## src/rtl/coax_pkg.sv

```systemverilog
// Shared definitions for the coax transmitter.
//   WordWidth   : bits per transmitted word
//   QuiesceBits : number of '1' bits sent at the start of every frame
//   tx_state_e  : transmitter FSM states
//   word_parity : parity bit that makes sync + data + parity even
package coax_pkg;

    localparam int unsigned WordWidth   = 10;
    localparam int unsigned QuiesceBits = 5;

    typedef enum logic [2:0] {
        StIdle,
        StQuiesce,
        StStartCv,
        StSync,
        StData,
        StParity,
        StEndBit,
        StEndCv
    } tx_state_e;

    // The sync bit is always '1', so the parity bit is the XNOR of the data.
    function automatic logic word_parity(input logic [WordWidth-1:0] word);
        return ~^word;
    endfunction

endpackage

```

## src/rtl/coax_tx_bit_timer.sv

```systemverilog
// Half-cell timer for the coax transmitter.
// Ports:
//   clk_i       clock
//   rst_ni      synchronous active-low reset
//   start_i     restart timing at the first clock of a frame
//   en_i        timer runs while high; held at zero otherwise
//   half_end_o  last clock of a half-cell
//   cell_end_o  last clock of a full bit cell (second half-cell)
module coax_tx_bit_timer #(
    parameter int unsigned CLOCKS_PER_BIT = 8
) (
    input  logic clk_i,
    input  logic rst_ni,
    input  logic start_i,
    input  logic en_i,
    output logic half_end_o,
    output logic cell_end_o
);

    localparam int unsigned HalfClocks = CLOCKS_PER_BIT / 2;
    localparam int unsigned CntW       = (HalfClocks > 1) ? $clog2(HalfClocks) : 1;
    localparam logic [CntW-1:0] CntMax = CntW'(HalfClocks - 1);

    logic [CntW-1:0] cnt_q, cnt_d;
    logic            phase_q, phase_d;

    assign half_end_o = en_i && (cnt_q == CntMax);
    // Phase is 1 during the second half of a cell.
    assign cell_end_o = half_end_o && phase_q;

    always_comb begin
        cnt_d   = cnt_q;
        phase_d = phase_q;
        if (start_i || !en_i) begin
            cnt_d   = '0;
            phase_d = 1'b0;
        end else if (half_end_o) begin
            cnt_d   = '0;
            phase_d = ~phase_q;
        end else begin
            cnt_d = cnt_q + CntW'(1);
        end
    end

    always_ff @(posedge clk_i) begin
        if (!rst_ni) begin
            cnt_q   <= '0;
            phase_q <= 1'b0;
        end else begin
            cnt_q   <= cnt_d;
            phase_q <= phase_d;
        end
    end

endmodule

```

## src/rtl/coax_tx.sv

```systemverilog
// Coax word transmitter: frames 10-bit words as
//   QUIESCE (5 x '1') | START_CV | { SYNC '1' | 10 data bits MSB first | parity } x N
//   | END_BIT '0' | END_CV
// Bits are biphase coded: '1' = high then low, '0' = low then high.
// Optional feature: define COAX_TX_PARITY_INJECT_EN to add inject_parity, which inverts
// the parity bit of the word loaded while it is high.
// Ports:
//   clk            clock (rising edge)
//   reset          synchronous active-low reset
//   data           word to transmit
//   valid          data offered; taken when valid && ready
//   inject_parity  (COAX_TX_PARITY_INJECT_EN only) corrupt parity of next loaded word
//   ready          holding register empty
//   tx             registered line drive, 0 when idle
//   active         frame in progress
// CLOCKS_PER_BIT must be even and at least 4.
module coax_tx
    import coax_pkg::*;
#(
    parameter int unsigned CLOCKS_PER_BIT = 8
) (
    input  logic                 clk,
    input  logic                 reset,
    input  logic [WordWidth-1:0] data,
    input  logic                 valid,
`ifdef COAX_TX_PARITY_INJECT_EN
    input  logic                 inject_parity,
`endif
    output logic                 ready,
    output logic                 tx,
    output logic                 active
);

    localparam int unsigned HcW = 5;
    // Index of the last half-cell of each segment.
    localparam logic [HcW-1:0] HcQuiesceLast     = HcW'(2 * QuiesceBits - 1);
    localparam logic [HcW-1:0] HcStartCvLast     = HcW'(5);
    localparam logic [HcW-1:0] HcDataLast        = HcW'(2 * WordWidth - 1);
    localparam logic [HcW-1:0] HcEndCvLast       = HcW'(2);
    localparam logic [HcW-1:0] HcBitLast         = HcW'(1);
    localparam logic [HcW-1:0] StartCvHighHalves = HcW'(3);

    tx_state_e            state_q, state_d;
    logic [HcW-1:0]       hc_q, hc_d, last_half;
    logic [WordWidth-1:0] hold_q, hold_d, shift_q, shift_d;
    logic                 hold_full_q, hold_full_d;
    logic                 par_q, par_d;
    logic                 tx_q, tx_d;
    logic                 half_end, cell_end, seg_done;
    logic                 accept, load, frame_start, inject, cell_bit;

`ifdef COAX_TX_PARITY_INJECT_EN
    assign inject = inject_parity;
`else
    assign inject = 1'b0;
`endif

    assign ready  = ~hold_full_q;
    assign active = (state_q != StIdle);
    assign tx     = tx_q;
    assign accept = valid && !hold_full_q;

    coax_tx_bit_timer #(
        .CLOCKS_PER_BIT(CLOCKS_PER_BIT)
    ) u_bit_timer (
        .clk_i     (clk),
        .rst_ni    (reset),
        .start_i   (frame_start),
        .en_i      (active),
        .half_end_o(half_end),
        .cell_end_o(cell_end)
    );

    always_comb begin
        case (state_q)
            StQuiesce: last_half = HcQuiesceLast;
            StStartCv: last_half = HcStartCvLast;
            StData:    last_half = HcDataLast;
            StEndCv:   last_half = HcEndCvLast;
            default:   last_half = HcBitLast;
        endcase
    end

    assign seg_done = half_end && (hc_q == last_half);

    always_comb begin
        state_d = state_q;
        case (state_q)
            StIdle:    if (hold_full_q) state_d = StQuiesce;
            StQuiesce: if (seg_done) state_d = StStartCv;
            StStartCv: if (seg_done) state_d = StSync;
            StSync:    if (seg_done) state_d = StData;
            StData:    if (seg_done) state_d = StParity;
            StParity:  if (seg_done) state_d = hold_full_q ? StSync : StEndBit;
            StEndBit:  if (seg_done) state_d = StEndCv;
            // A word arriving on the final END_CV edge still chains straight into a new frame.
            StEndCv:   if (seg_done) state_d = (hold_full_q || accept) ? StQuiesce : StIdle;
            default:   state_d = StIdle;
        endcase
    end

    assign frame_start = (state_d == StQuiesce) && (state_q != StQuiesce);
    assign load        = (state_d == StSync) && (state_q != StSync);

    always_comb begin
        hold_d      = hold_q;
        hold_full_d = hold_full_q;
        shift_d     = shift_q;
        par_d       = par_q;
        hc_d        = hc_q;

        if (state_d != state_q) begin
            hc_d = '0;
        end else if (half_end) begin
            hc_d = hc_q + HcW'(1);
        end

        if (accept) begin
            hold_d      = data;
            hold_full_d = 1'b1;
        end

        // Load only happens with the holding register full, so it never collides with accept.
        if (load) begin
            shift_d     = hold_q;
            par_d       = word_parity(hold_q) ^ inject;
            hold_full_d = 1'b0;
        end else if ((state_q == StData) && cell_end) begin
            shift_d = {shift_q[WordWidth-2:0], 1'b0};
        end
    end

    // tx is computed from next-state values so the registered line lines up with state_q.
    always_comb begin
        case (state_d)
            StQuiesce, StSync: cell_bit = 1'b1;
            StData:            cell_bit = shift_d[WordWidth-1];
            StParity:          cell_bit = par_d;
            default:           cell_bit = 1'b0;
        endcase
        case (state_d)
            StIdle:    tx_d = 1'b0;
            StStartCv: tx_d = (hc_d < StartCvHighHalves);
            StEndCv:   tx_d = 1'b1;
            default:   tx_d = cell_bit ^ hc_d[0];
        endcase
    end

    always_ff @(posedge clk) begin
        if (!reset) begin
            state_q     <= StIdle;
            hc_q        <= '0;
            hold_q      <= '0;
            hold_full_q <= 1'b0;
            shift_q     <= '0;
            par_q       <= 1'b0;
            tx_q        <= 1'b0;
        end else begin
            state_q     <= state_d;
            hc_q        <= hc_d;
            hold_q      <= hold_d;
            hold_full_q <= hold_full_d;
            shift_q     <= shift_d;
            par_q       <= par_d;
            tx_q        <= tx_d;
        end
    end

endmodule

```

## config.mk

```make
export PLATFORM = asap7
export DESIGN_NAME = coax_tx
export DESIGN_NICKNAME = d
export VERILOG_FILES = /design/src/rtl/coax_pkg.sv /design/src/rtl/coax_tx_bit_timer.sv /design/src/rtl/coax_tx.sv
export SDC_FILE = /design/constraint.sdc
export NUM_CORES = 1
export LEC_CHECK = 0
export BUFFER_PORTS_ARGS = -buffer_cell BUFx2_ASAP7_75t_R
export CORE_AREA = 1 1 9.5 9.7
export CORNER = BC
export DETAILED_ROUTE_END_ITERATION = 10
export DIE_AREA = 0 0 10.5 10.7
export GPL_TIMING_DRIVEN = 0
export PLACE_DENSITY_LB_ADDON = 0.25
export SLEW_MARGIN = 20
export SYNTH_ARGS = -nofsm -noshare
export SYNTH_HDL_FRONTEND = slang
export SYNTH_SLANG_ARGS = --single-unit
```

## constraint.sdc

```tcl
# times in ps, capacitances in fF
create_clock -name clk -period 250 [get_ports clk]
set_clock_uncertainty 20 [all_clocks]
set_input_delay 25 -clock clk [delete_from_list [all_inputs] [get_ports clk]]
set_output_delay 25 -clock clk [all_outputs]
set_load 1 [all_outputs]
```

==> impl_metrics.env, run 1 <==
export IMPL_power_density_nw_per_um2=11900
export IMPL_nFillCells=374
export IMPL_worst_ir_drop_vdd_mv=2.53
export IMPL_path_clk_slew_ps=25
export IMPL_grt_max_degree=11
export IMPL_finalSetupTns_ps=-271
export IMPL_rsz0062_at_grt="true"
export IMPL_async_flop_share=0
export IMPL_clkSinkCount=34
export IMPL_design_core_area_um2=70.5
export IMPL_clockRootBuffer="BUFx2"
export IMPL_cts_made_buffers=5
export IMPL_drt_vias_per_instance=6.15
export IMPL_layout_commonest_cell="BUFx2"
export IMPL_slew_headroom=0.794
export IMPL_die_h_um=10.7
export IMPL_synth_warnings=1
export IMPL_cap_violations=0
export IMPL_hold_violations=0
export IMPL_drc=0
export IMPL_crit_required_ps=260
export IMPL_fin_nets=282
export IMPL_grt_pass1_vias=1918
export IMPL_cts_path_max_buffers=2
export IMPL_yosys_cell_types_count=33
export IMPL_maxSlewViolCount=0
export IMPL_syn_avg_cell_area_um2=0.134
export IMPL_power_frac_comb=0.215
export IMPL_max_freq_mhz=3440
export IMPL_fin_ws_ps=-40.9
export IMPL_cp_end_kind="flop"
export IMPL_synthCells=211
export IMPL_placementRows=31
export IMPL_post_dp_hpwl_um=345
export IMPL_violations="negative setup slack"
export IMPL_grt_util_m3=0.112
export IMPL_gp_congestion=0.568
export IMPL_synth_seq_area_share=0.351
export IMPL_dieArea_um2=112
export IMPL_grt_overflow_total=0
export IMPL_wl_um=507
export IMPL_grt_use_m2=0.141
export IMPL_wire_per_inst_um=1.53
export IMPL_max_slew_worst_pin_slew_ps=65.9
export IMPL_worstSetupPathType="reg2reg"
export IMPL_cp_start_kind="flop"
export IMPL_drtIter0Drc=68
export IMPL_finalCriticalPeriod_ps=291
export IMPL_place_inst=288
export IMPL_start_util=0.400
export IMPL_io_pins=16
export IMPL_p_int_uw=305
export IMPL_die_w_um=10.5
export IMPL_cts_tree="built"
export IMPL_p_sw_uw=112
export IMPL_period_share=1.16
export IMPL_areaGrowthSynthToFinish_pct=23.8
export IMPL_drive_gt1_frac=0.554
export IMPL_antenna_left=0
export IMPL_clock_latency_ps=38
export IMPL_ys_seq_elements=34
export IMPL_status="finished, violations left"
export IMPL_antennaDiodeCount=0
export IMPL_grt_pass1_wl_um=865
export IMPL_p_leak_nw=24.7
export IMPL_setup_viol=14
export IMPL_p_total_uw=417
export IMPL_power_frac_seq=0.524
export IMPL_grt_usage=0.0598
export IMPL_swShare=0.270
export IMPL_fin_cells=331
export IMPL_synth_net_count=224
export IMPL_synth_top_flop_cell="DFFHQNx1"
export IMPL_worst_hold_path_type="in2reg"
export IMPL_io_buffers=15
export IMPL_power_frac_clock=0.261
export IMPL_m4_usage=0.0188
export IMPL_cp_max_fo=7
export IMPL_h_tree_depth=2
export IMPL_first_pass_iters=4
export IMPL_num_vias=2036
export IMPL_synth_cell_area_um2=28.2
export IMPL_critPathArrivalTime_ps=301
export IMPL_busiest_layer="M2"
export IMPL_final_cell_mix="50 x BUFx2, 33 x DFFHQNx1, 24 x NAND2x1"
-- cell families after synthesis --
kind of cell              after synthesis  synth area share
DFF                                    34             0.351
buffers and inverters                  28            0.0641
AOI/OAI and AO/OA                      50             0.228
xor gates and xnor gates               16            0.0915
and+or+nand+nor                        83             0.265
-- state kept, by name, indices dropped and copies added (netlist names) --
register	count
hc_q	5
par_q	1
shift_q	10
u_bit_timer.phase_q	1
tx	1
u_bit_timer.cnt_q	2
hold_full_q	1
hold_q	10
state_q	3
-- metal layers --
layer	vias up	routed length (um)	share of wire
M7	-	0	0
M2	1093	227	0.45
M3	89	231	0.46
M4	14	33	0.065
M5	0	15	0.030
M6	0	0	0
M1	840	-	-
-- synthesized netlist by cell type, types with 2 or more instances --
| master | n | area [um^2] |
|---|---|---|
| OA21x2 | 12 | 1.22 |
| AOI211x1 | 3 | 0.525 |
| OAI22x1 | 2 | 0.292 |
| OR2x2 | 7 | 0.612 |
| AND3x1 | 10 | 0.875 |
| OA22x2 | 7 | 1.02 |
| OR5x1 | 2 | 0.233 |
| OR4x1 | 5 | 0.510 |
| AND2x2 | 13 | 1.14 |
| DFFHQNx1 | 34 | 9.91 |
| AND4x1 | 2 | 0.204 |
| OA31x2 | 2 | 0.437 |
| OR3x1 | 7 | 0.612 |
| BUFx2 | 8 | 0.583 |
| XOR2x2 | 4 | 0.642 |
| AOI21x1 | 2 | 0.233 |
| NAND2x1 | 25 | 2.19 |
| NOR2x1 | 11 | 0.962 |
| AO21x1 | 3 | 0.262 |
| XNOR2x2 | 11 | 1.76 |
| BUFx6f | 3 | 0.437 |
| INVx1 | 16 | 0.700 |
| OA211x2 | 12 | 1.40 |
-- power groups by stage --
stage          combinational [mW]  clock [mW]  sequential, mW
3_3_place_gp               0.0770           0           0.227
3_5_place_dp               0.0769           0           0.227
4_1_cts                    0.0876       0.112           0.219
5_1_grt                    0.0934       0.119           0.219
6_report                   0.0897       0.109           0.219
2_1_floorplan              0.0657           0           0.226
-- worst paths after layout --
kind / from / end / slack [ps] / cells after the start
worst max register to register: state_q[0]$_SDFF_PN0_ / tx$_SDFF_PN0_ / -41 / 11
worst min register to register: u_bit_timer.cnt_q[0]$_SDFF_PP0_ / u_bit_timer.cnt_q[0]$_SDFF_PP0_ / 27 / 1
worst max-delay path: state_q[0]$_SDFF_PN0_ / tx$_SDFF_PN0_ / -41 / 11
worst min-delay path: data[1] / hold_q[1]$_SDFFE_PN0P_ / 8 / 4
-- worst max-delay path, stage by stage (launching register included) --
cell      delay [ps]
DFFHQNx1          41
BUFx6f            17
OR3x1             23
OR2x2             18
AO221x2           29
AO221x1           27
BUFx6f            16
NAND2x2            8
AND4x1            24
OA31x2            21
XNOR2x1           15
AO32x2            21
-- repair_timing --
item / in CTS / in global routing
pin swaps: 8 / 6
setup buffers: 9 / 3
resized for setup: 9 / 2
hold buffers: 24 / 0
setup endpoints to repair: 15 / 15
hold endpoints to repair: 19 / 0
-- through the flow --
step | worst slack, ps | hold slack (ps) | cell area, um^2 | utilization
floorplan | -37.5 | 8.53 | 28.2 | -
global placement | -50.6 | 25.2 | 31.1 | 0.441
detailed placement | -49.2 | 26.4 | 31.1 | 0.441
CTS | -40.9 | 7.11 | 34.6 | 0.490
global route | -47.4 | 6.36 | 34.9 | 0.495
finish | -40.9 | 8.14 | 34.9 | 0.495
-- layout make-up --
type | count | area (um^2) | area share
sequential | 34 | 9.93 | 0.284
timing repair buffer | 51 | 3.98 | 0.114
buffer | 12 | 1.31 | 0.0376
tap | 62 | 1.81 | 0.0518
multi-input combinational | 149 | 16.6 | 0.476
clock inverter | 1 | 0.0729 | 0.00209
inverter | 16 | 0.714 | 0.0205
clock buffer | 6 | 0.481 | 0.0138
Note: power is estimated with default switching activity, not from simulation.
==> inputs of run 2 (changes only) <==
--- a/config.mk
+++ b/config.mk
@@ -10,7 +10,6 @@
 export CORNER = BC
 export DETAILED_ROUTE_END_ITERATION = 10
 export DIE_AREA = 0 0 10.5 10.7
-export GPL_TIMING_DRIVEN = 0
 export PLACE_DENSITY_LB_ADDON = 0.25
 export SLEW_MARGIN = 20
 export SYNTH_ARGS = -nofsm -noshare
==> run 2 against run 1 <==
Compared with the run above:
- sequential power about the same
- global-route usage decreased by 0.099 points
- non-clock buffer count grew 29
- wire length rose by 2.0%
- largest cell class unchanged
- clock-buffer cell count rose by 2
- critical path type unchanged
- register-to-register slack improved by 6 ps
- worst hold slack worse by 0.89 ps
- die area did not move
- clock power up 78%
- the flow still finishes with violations (negative setup slack)
==> impl_metrics.env, run 2 (same netlist as run 1, synthesis figures left out) <==
export IMPL_status="finished, violations left"
export IMPL_violations="negative setup slack"
export IMPL_final_util=0.538
export IMPL_antennaDiodeCount=0
export IMPL_cp_start_kind="flop"
export IMPL_die_h_um=10.7
export IMPL_clock_latency_ps=39
export IMPL_worst_hold_path_type="in2reg"
export IMPL_r2r_start="state_q[0]$_SDFF_PN0_"
export IMPL_cp_end_kind="flop"
export IMPL_p_total_uw=509
export IMPL_areaGrowthSynthToFinish_pct=34.6
export IMPL_dp_slack_ps=-44.9
export IMPL_num_vias=2109
export IMPL_p_leak_nw=28.8
export IMPL_placementRows=31
export IMPL_power_density_nw_per_um2=13400
export IMPL_cts_tree="built"
export IMPL_drtIter0Drc=41
export IMPL_gp_congestion=0.547
export IMPL_critPathArrivalTime_ps=299
export IMPL_clkSinkCount=34
export IMPL_drc=0
export IMPL_worst_ir_drop_vdd_mv=3.01
export IMPL_setup_viol=13
export IMPL_r2r_end="tx$_SDFF_PN0_"
export IMPL_hp_start="data[6]"
export IMPL_design_core_area_um2=70.5
export IMPL_io_buffers=15
export IMPL_hold_depth=4
export IMPL_fin_nets=311
export IMPL_cts_path_max_buffers=2
export IMPL_final_area_um2=38.0
export IMPL_drt_vias_per_instance=5.84
export IMPL_path_clk_slew_ps=27
export IMPL_wl_um=517
export IMPL_cts_made_buffers=5
export IMPL_drive_gt1_frac=0.599
export IMPL_hold_violations=0
export IMPL_h_tree_depth=2
export IMPL_rsz0062_at_grt="true"
export IMPL_max_freq_mhz=3500
export IMPL_io_pins=16
export IMPL_cap_violations=0
export IMPL_dieArea_um2=112
export IMPL_grt_overflow_total=0
export IMPL_wire_per_inst_um=1.43
export IMPL_grt_pass1_vias=1980
export IMPL_min_to="hold_q[6]$_SDFFE_PN0P_"
export IMPL_grt_usage=0.0588
export IMPL_cp_max_fo=8
export IMPL_grt_pass1_wl_um=847
export IMPL_max_slew_worst_pin_slew_ps=70.6
export IMPL_slew_headroom=0.779
export IMPL_clockRootBuffer="BUFx2"
export IMPL_post_dp_hpwl_um=378
export IMPL_antenna_left=0
export IMPL_fin_cells=361
export IMPL_rrSetupSlack_ps=-35
export IMPL_maxSlewViolCount=0
export IMPL_layout_commonest_cell="BUFx3"
export IMPL_grt_max_degree=24
export IMPL_fin_ws_ps=-35.4
export IMPL_reg_top3="hold_q x10, shift_q x10, hc_q x5"
export IMPL_dpl_cell_area_um2=34.4
export IMPL_die_w_um=10.5
export IMPL_crit_required_ps=264
export IMPL_final_cell_mix="51 x BUFx3, 43 x BUFx2, 33 x DFFHQNx1"
export IMPL_place_inst=325
export IMPL_finalCriticalPeriod_ps=285
export IMPL_rr_worst_depth=9
export IMPL_start_util=0.400
export IMPL_first_pass_iters=4
export IMPL_worstSetupPathType="reg2reg"
export IMPL_period_share=1.14
## run 2: routing by layer
layer	GRT usage	routed length, um
M3	0.118	252
M2	0.129	220
M7	0	0
M6	0	0
M5	0.0184	13
M4	0.0202	30
## run 2: final cells by class
cell class | count | area (um^2)
inverter | 16 | 0.729
fill | 376 | 32.5
multi-input combinational | 149 | 16.7
tap | 62 | 1.81
sequential | 34 | 9.93
clock buffer | 8 | 1.15
timing repair buffer | 92 | 7.67
## run 2: critical path: stages (launching register included)
cell and delay [ps]:
DFFHQNx2 57, OR3x1 27, OR2x2 17, AO221x2 27
AO21x2 25, AOI211x1 21, AND4x1 26, OA31x2 22
XNOR2x1 16, AO32x2 20
## run 2: worst max path at each step
stage,from,end,slack [ps],cells after the start
after floorplan,state_q[1]$_SDFF_PN0_,tx$_SDFF_PN0_,-37,11
after global placement,state_q[2]$_SDFF_PN0_,tx$_SDFF_PN0_,-42,11
after detailed placement,state_q[0]$_SDFF_PN0_,tx$_SDFF_PN0_,-45,9
after CTS,state_q[2]$_SDFF_PN0_,tx$_SDFF_PN0_,-35,12
after global routing,state_q[2]$_SDFF_PN0_,tx$_SDFF_PN0_,-40,10
final,state_q[0]$_SDFF_PN0_,tx$_SDFF_PN0_,-35,9
## run 2: repair_timing
item | CTS | global route
setup buffers | 3 | 2
hold buffers | 23 | 0
hold endpoints to repair | 15 | 0
endpoints found under the setup margin | 14 | 14
pin swaps | 12 | 12
resized for setup | 8 | 1
## run 2: report_power, final
group | total, mW | switching (mW) | internal (mW)
registers | 0.218 | 0.00646 | 0.212
clock network | 0.194 | 0.0772 | 0.117
logic | 0.0974 | 0.0367 | 0.0606
total | 0.509 | 0.120 | 0.389
## run 2: stage by stage
| step | setup TNS [ps] | hold WS [ps] |
|---|---|---|
| floorplan | -162 | 8.53 |
| global placement | -400 | 27.4 |
| detailed placement | -412 | 27.5 |
| CTS | -230 | 5.65 |
| global route | -303 | 4.94 |
| finish | -243 | 7.25 |
